[src/rtl/pwm_multi_gen.sv]
// Multi-channel PWM generator with double-buffered period/compare registers.
// Define PWM_CENTER_ALIGN_EN for up/down (center-aligned) counting; default is edge-aligned.
module pwm_multi_gen #(
    parameter int unsigned CW  = 12,
    parameter int unsigned NCH = 4
) (
    input  logic           clk,
    input  logic           rst_n,
    input  logic           wr_en,
    input  logic [2:0]     addr,
    input  logic [CW-1:0]  wdata,
    output logic [NCH-1:0] pwm_out,
    output logic           period_end
);

    logic [CW-1:0]  period_sh;
    logic [CW-1:0]  period_act;
    logic [CW-1:0]  cmp_sh  [NCH];
    logic [CW-1:0]  cmp_act [NCH];
    logic [CW-1:0]  cnt;
    logic [CW-1:0]  cnt_nxt;
    logic [NCH-1:0] pwm_nxt;
    logic           idle;
    logic           wrap;
    logic           loaded;

`ifdef PWM_CENTER_ALIGN_EN
    logic           dir_up;
    logic           dir_up_nxt;
`endif

    // Counter sequencing and per-channel compare
    always_comb begin
        idle    = (period_act == '0);
        cnt_nxt = cnt;
        wrap    = 1'b0;
        pwm_nxt = '0;
`ifdef PWM_CENTER_ALIGN_EN
        dir_up_nxt = dir_up;
        if (idle) begin
            cnt_nxt    = '0;
            dir_up_nxt = 1'b1;
        end else if (dir_up) begin
            // Top value is held for two cycles: last up step, first down step
            if (cnt == period_act - CW'(1)) begin
                dir_up_nxt = 1'b0;
            end else begin
                cnt_nxt = cnt + CW'(1);
            end
        end else begin
            if (cnt == '0) begin
                dir_up_nxt = 1'b1;
                wrap       = 1'b1;
            end else begin
                cnt_nxt = cnt - CW'(1);
            end
        end
`else
        if (idle) begin
            cnt_nxt = '0;
        end else if (cnt == period_act - CW'(1)) begin
            cnt_nxt = '0;
            wrap    = 1'b1;
        end else begin
            cnt_nxt = cnt + CW'(1);
        end
`endif
        for (int i = 0; i < int'(NCH); i++) begin
            pwm_nxt[i] = !idle && (cnt < cmp_act[i]);
        end
    end

    // Shadow writes, boundary loads, counter and registered outputs
    always_ff @(posedge clk or negedge rst_n) begin
        if (!rst_n) begin
            period_sh  <= '0;
            period_act <= '0;
            for (int i = 0; i < int'(NCH); i++) begin
                cmp_sh[i]  <= '0;
                cmp_act[i] <= '0;
            end
            cnt        <= '0;
            pwm_out    <= '0;
            loaded     <= 1'b0;
            period_end <= 1'b0;
`ifdef PWM_CENTER_ALIGN_EN
            dir_up     <= 1'b1;
`endif
        end else begin
            if (wr_en) begin
                if (addr == 3'd0) begin
                    period_sh <= wdata;
                end
                for (int i = 0; i < int'(NCH); i++) begin
                    if (addr == 3'(i + 1)) begin
                        cmp_sh[i] <= wdata;
                    end
                end
            end
            // Active set only changes at a boundary, so a coincident write lands one period later
            if (idle || wrap) begin
                period_act <= period_sh;
                for (int i = 0; i < int'(NCH); i++) begin
                    cmp_act[i] <= cmp_sh[i];
                end
            end
            cnt        <= cnt_nxt;
            pwm_out    <= pwm_nxt;
            loaded     <= wrap;
            period_end <= loaded && !idle;
`ifdef PWM_CENTER_ALIGN_EN
            dir_up     <= dir_up_nxt;
`endif
        end
    end

endmodule

[config.mk]
export PLATFORM = ihp-sg13g2
export DESIGN_NAME = pwm_multi_gen
export DESIGN_NICKNAME = d
export VERILOG_FILES = /design/src/rtl/pwm_multi_gen.sv
export SDC_FILE = /design/constraint.sdc
export NUM_CORES = 1
export LEC_CHECK = 0
export ABC_AREA = 1
export BUFFER_PORTS_ARGS = -buffer_cell sg13g2_buf_2
export CORE_MARGIN = 20
export CORE_UTILIZATION = 33
export DETAILED_ROUTE_END_ITERATION = 7
export PLACE_DENSITY = 0.59
export SYNTH_ARGS = -nofsm -noshare
export SYNTH_HDL_FRONTEND = slang
export SYNTH_SLANG_ARGS = --single-unit
[constraint.sdc]
create_clock -name clk -period 1.75 [get_ports clk]
set_input_delay 0.0875 -clock clk [delete_from_list [all_inputs] [get_ports clk]]
set_output_delay 0.0875 -clock clk [all_outputs]
set_load 0.03 [all_outputs]
=== After elaboration in Yosys (flattened, before gate mapping) ===
Index checks and enable logic that the tools add are counted.

* Flip-flop bits (word level): 138
* Latch bits: 0
* RAM bits: 0
* ROM bits: 0
* Output and inout bits: 5
* Word-level logic and storage cells: 43
* Memories: 0

* Add/sub/neg operators: 2
* Multipliers: 0
* Divide/modulo/power cells: 0
* Magnitude comparators: 4
* Equal/unequal tests: 5
* Shift operators: 0
* Muxes and demuxes: 4
* Bitwise logic cells: 0
* Reductions and logical operators: 14

{| class="wikitable"
|+ Operator list
! operator !! count
|-
| 12-bit < comparator || 4
|-
| 12-bit 2-to-1 mux || 2
|-
| 12-bit by 1-bit adder with 12-bit output (second input constant) || 1
|-
| 12-bit equality test || 1
|-
| 12-bit logical NOT || 1
|-
| 12-bit by 1-bit subtractor with 12-bit output (second input constant) || 1
|-
| 2-bit AND reduction || 5
|-
| 3-bit by 2-bit equality test with 1-bit output (second input constant) || 2
|-
| 1-bit logical AND || 5
|-
| 3-bit by 1-bit equality test with 1-bit output (second input constant) || 1
|-
| 3-bit equality test (second input constant) || 1
|-
| 3-bit logical NOT || 1
|-
| 1-bit 2-to-1 mux || 2
|-
| 1-bit logical NOT || 1
|-
| 1-bit logical OR || 1
|}

=== Logic depth before layout (Yosys ltp) ===
* Depth after elaboration: 5
* Gate-level depth with buffers: 20

=== Worst setup path after synthesis ===
OpenSTA, ideal clock, no wires.

* Path kind: register to register
* Start: register period_act[1]
* End: register cmp_act[28] in the netlist's numbering
* Data arrival time: 1,535 ps
* Required time: 1,631 ps
* Setup slack: 96 ps
* Stages on the path, launching flop included: 19
* Path buffers: 5
* Clock period less this slack: 1,654 ps
* Cell sequence: dfrbpq_1 -> nor2_2 -> nand3_1 -> nor3_2 -> nand3_1 -> buf_4 -> nor3_2 -> nand3_1 -> buf_2 -> nand2_1 -> nand2_1 -> nand2_1 -> nand3_1 -> buf_4 -> nand2_2 -> buf_8 -> buf_8 -> nand2_2 -> nand2_1

* Longest elaborated chain between the ends: 5
* Elaborated cells on any way between the ends: 6
* Classes of those cells: 1 x add/sub; 1 x eq/ne; 2 x mux; 2 x reduce/logical

{| class="wikitable"
|+ Ends and longest elaborated chain
! element !! line !! source
|-
| start, declared || 17 || <nowiki>logic [CW-1:0] period_act;</nowiki>
|-
| start signal, assigned || 102 || <nowiki>period_act <= period_sh;</nowiki>
|-
| 12-bit by 1-bit subtractor with 12-bit output || 61 || <nowiki>end else if (cnt == period_act - CW'(1)) begin</nowiki>
|-
| 12-bit equality test || 61 ||
|-
| 1-bit 2-to-1 mux || 61 ||
|-
| 1-bit 2-to-1 mux || 59 || <nowiki>if (idle) begin</nowiki>
|-
| 1-bit logical OR * || 101 || <nowiki>if (idle || wrap) begin</nowiki>
|-
| end signal, assigned by index || 104 || <nowiki>cmp_act[i] <= cmp_sh[i];</nowiki>
|-
| end, declared || 19 || <nowiki>logic [CW-1:0] cmp_act [NCH];</nowiki>
|}

Every way passes the cells marked *; elsewhere a longest branch is shown, timed or not.
A chain may end at the register's enable or synchronous reset.

=== Worst setup path in the final report ===
* Start: register period_act[1]
* End: register period_act[5]

* Longest elaborated chain between the ends: 5
* Elaborated cells on any way between the ends: 6
* Classes of those cells: 1 x add/sub; 1 x eq/ne; 2 x mux; 2 x reduce/logical

{| class="wikitable"
|+ Ends and longest elaborated chain
! element !! line
|-
| 12-bit by 1-bit subtractor with 12-bit output || 61
|-
| 12-bit equality test || 61
|-
| 1-bit 2-to-1 mux || 61
|-
| 1-bit 2-to-1 mux || 59
|-
| 1-bit logical OR * || 101
|}

Marks and branches as above.

==> impl_metrics.json <==
{
  "worst_hold_path_type": "input port to flop",
  "pin_count": 23,
  "die_h_um": 231,
  "grt_max_degree": 17,
  "crit_top_cell": "nand3_1",
  "routed_via_density": 5.61,
  "cp.required_ps": 2000,
  "outcome": "complete, but fails checks",
  "clk_latency_ps": 370,
  "grt_overflow_total": 0,
  "cts_buffer_depth": 3,
  "crit_family": "simple AND/OR/NAND/NOR gates",
  "syn_avg_cell_area_um2": 15.8,
  "gp_congestion": 0.501,
  "drcViolationCount": 0,
  "skew_ps": 3.52,
  "worstPathArrival_ps": 2020,
  "path_cells": "nor2_2 -> nand3_1 -> buf_1 -> nor3_2 -> nand3_1 -> buf_4 -> nor3_2 -> xnor2_1 -> xnor2_1 -> nand3_1 -> nand2_2 -> buf_8 -> buf_4 -> nand2_1 -> nand2_1",
  "firstDrtPassIters": 4,
  "period_needed_ps": 1770,
  "finalSetupTns_ps": -297,
  "slew_viol_final": 0,
  "cpPeakStageDelay_ps": 180,
  "clk_pin_slew_ps": 20,
  "wire_per_inst_um": 23.7,
  "syn_area_um2": 12000,
  "cp.buffers_inverters": 4,
  "num_tap_cells": 0,
  "fin_crit_sh_pct": 101,
  "r2r-end": "period_act[5]$_DFFE_PN0P_",
  "regArea_um2": 6760,
  "syn_nets": 779,
  "fmax_ghz": 0.564,
  "worst_hold_slack_ps": 24.7,
  "setup_slack_ps": -23.5,
  "yosys_warnings": 1,
  "core_um2": 35200,
  "fin_cells": 914,
  "cp_max_fo": 7,
  "slew_headroom_pct": 86.2,
  "violations": "fanout limit, setup timing",
  "nets": 924,
  "worstHoldPathCells": 4,
  "start_util_pct": 34.1,
  "min-delay-start": "addr[1]",
  "powerDensity_nw_per_um2": 863,
  "rsz0062_at_grt": "yes",
  "dieArea_um2": 53200,
  "ff2ff_path_depth": 15,
  "area_growth_pct": 23.5,
  "antenna_found_initial": 0,
  "endpoint_kind": "flop",
  "drv_cap": 0,
  "antenna_cells": 0,
  "tightest_slew_ps": 346,
  "htree_levels": 5,
  "dieWidth_um": 231,
  "min_to": "period_sh[4]$_DFFE_PN0P_",
  "ir_drop_uv": 12500,
  "ys_seq_area_share_pct": 56.3,
  "num_vias": 5130,
  "grt_pass1_vias": 5395,
  "wl_mm": 21.7,
  "drt_iter0_markers": 176,
  "drive_gt1_share_pct": 19.9,
  "hpwl_mm": 16.2,
  "leakage_nw": 1380,
  "ys_seq_elements": 138,
  "ant_nets": 0,
  "finalSetupViolations": 24,
  "dp.cells": 841,
  "grt_pass1_wl_mm": 33.8,
  "synth_cell_types": 22,
  "r2r_start": "period_act[1]$_DFFE_PN0P_",
  "rows": 49,
  "r2r_slack_ps": -20,
  "hold_violations": 0,
  "worst-setup-path-type": "flop to flop",
  "startpoint_type": "flop",
  "utilization_pct": 42.1,
  "cts_inserted_buffers": 49,
  "cts_sinks": 138,
  "root_buffer": "buf_8",
  "synthCells": 761,
  "cts_tree": "built",
  "n_fill_cell": 2143,
  "cp_slowest_cell": "dfrbpq_1",
  "multi_input_area_um2": 4580,
  "report.power.total_mw": 12.8,
  "grt_usage_pct": 5.46,
  "portBuffers": 22,
  "drv_fanout": 1
}
==> Yosys cell counts <==
cell type	instances	area [µm²]
nor2b_1	1	9.07
nor4_1	1	10.9
a22oi_1	22	239
nand2b_1	9	81.6
nand3b_1	2	25.4
buf_1	32	232
nor3_2	12	196
a21oi_1	8	72.6
nor2_1	40	290
nand4_1	1	10.9
buf_4	2	29.0
nand3_1	80	726
nand2_1	226	1640
nand2_2	11	120
buf_8	9	212
xnor2_1	14	203
o21ai_1	79	717
nor2_2	1	10.9
buf_2	2	18.1
inv_1	68	370
dfrbpq_1	138	6760
nor3_1	3	27.2
==> kinds of logic after synthesis <==
| kind of cell | synth area share, % |
|---|---|
| compound gates | 8.57 |
| flops | 56.3 |
| buf+inv | 7.18 |
| simple gates | 26.2 |
| xor+xnor | 1.69 |
==> timing repair <==
| action | CTS | global route |
|---|---|---|
| resized for setup | 14 | 72 |
| setup buffers | 2 | 2 |
| hold buffers | 11 | 0 |
| pin swaps | 2 | 3 |
| endpoints found under the setup margin | 60 | 73 |
| cloned | 0 | 0 |
| hold endpoints to repair | 51 | 0 |
==> registers in the layout (all words and copies together) (netlist names) <==
register,flops
cmp_act,48
cmp_sh,48
cnt,12
period_act,12
period_sh,12
pwm_out,4
loaded,1
period_end,1
==> cell usage in the layout, fill, tap and decap left out, drive strengths merged <==
master,instances
nand4,1
nand2,237
a22oi,22
nand3,80
nand2b,9
dfrbpq,138
o21ai,79
a21oi,8
nor2,41
dlygate4sd3,11
inv,78
buf,177
xnor2,14
nor4,1
nor2b,1
nand3b,2
nor3,15
==> worst max-delay path by stage <==
stage | from | to | slack (ps) | depth (start not counted)
2_1_floorplan | period_act[1]$_DFFE_PN0P_ | cmp_act[28]$_DFFE_PN0P_ | 100 | 18
3_3_place_gp | period_act[1]$_DFFE_PN0P_ | cmp_act[20]$_DFFE_PN0P_ | -3 | 18
6_report | period_act[1]$_DFFE_PN0P_ | period_act[5]$_DFFE_PN0P_ | -20 | 15
3_5_place_dp | period_act[1]$_DFFE_PN0P_ | cmp_act[20]$_DFFE_PN0P_ | -40 | 18
4_1_cts | period_act[1]$_DFFE_PN0P_ | cmp_act[5]$_DFFE_PN0P_ | -20 | 15
5_1_grt | period_act[1]$_DFFE_PN0P_ | cmp_act[8]$_DFFE_PN0P_ | -170 | 16
==> per-stage QoR <==
stage	area, µm²	setup WS (ps)
floorplan	12000	96.0
global placement	12600	-3.37
detailed placement	12600	-37.4
CTS	14400	-20.1
global route	14800	-169
finish	14800	-23.5
==> worst reg2reg max path: stages (launching register included) <==
cell and delay, ps:
dfrbpq_1 180, nor2_2 70, nand3_1 110, buf_1 100, nor3_2 80, nand3_1 80
buf_4 100, nor3_2 110, xnor2_1 130, xnor2_1 120, nand3_1 160, nand2_2 100
buf_8 110, buf_4 110, nand2_1 60, nand2_1 30
==> per-layer routing <==
layer | track usage (%) | routed length (µm) | share of wire, % | up-vias
Metal5 | 0 | 0 | 0 | -
Metal1 | - | - | - | 2877
Metal2 | 12.6 | 11200 | 52 | 2222
Metal3 | 9.51 | 10300 | 48 | 31
Metal4 | 0.0163 | 101 | 0.47 | 0
==> where the power goes <==
group	switching (mW)	internal, mW	total [mW]
clock	1.14	2.72	3.86
sequential	0.545	5.75	6.30
combinational	1.39	1.24	2.63
==> layout make-up <==
| type | instances | share of cell area (%) |
|---|---|---|
| flip-flops and latches | 138 | 45.6 |
| multi-input cells | 510 | 30.9 |
| inverters | 68 | 2.50 |
| repair buffers | 139 | 10.5 |
| clock buffers | 49 | 10.1 |
| clock inverters | 10 | 0.367 |
(Power assumes the default switching activity.)
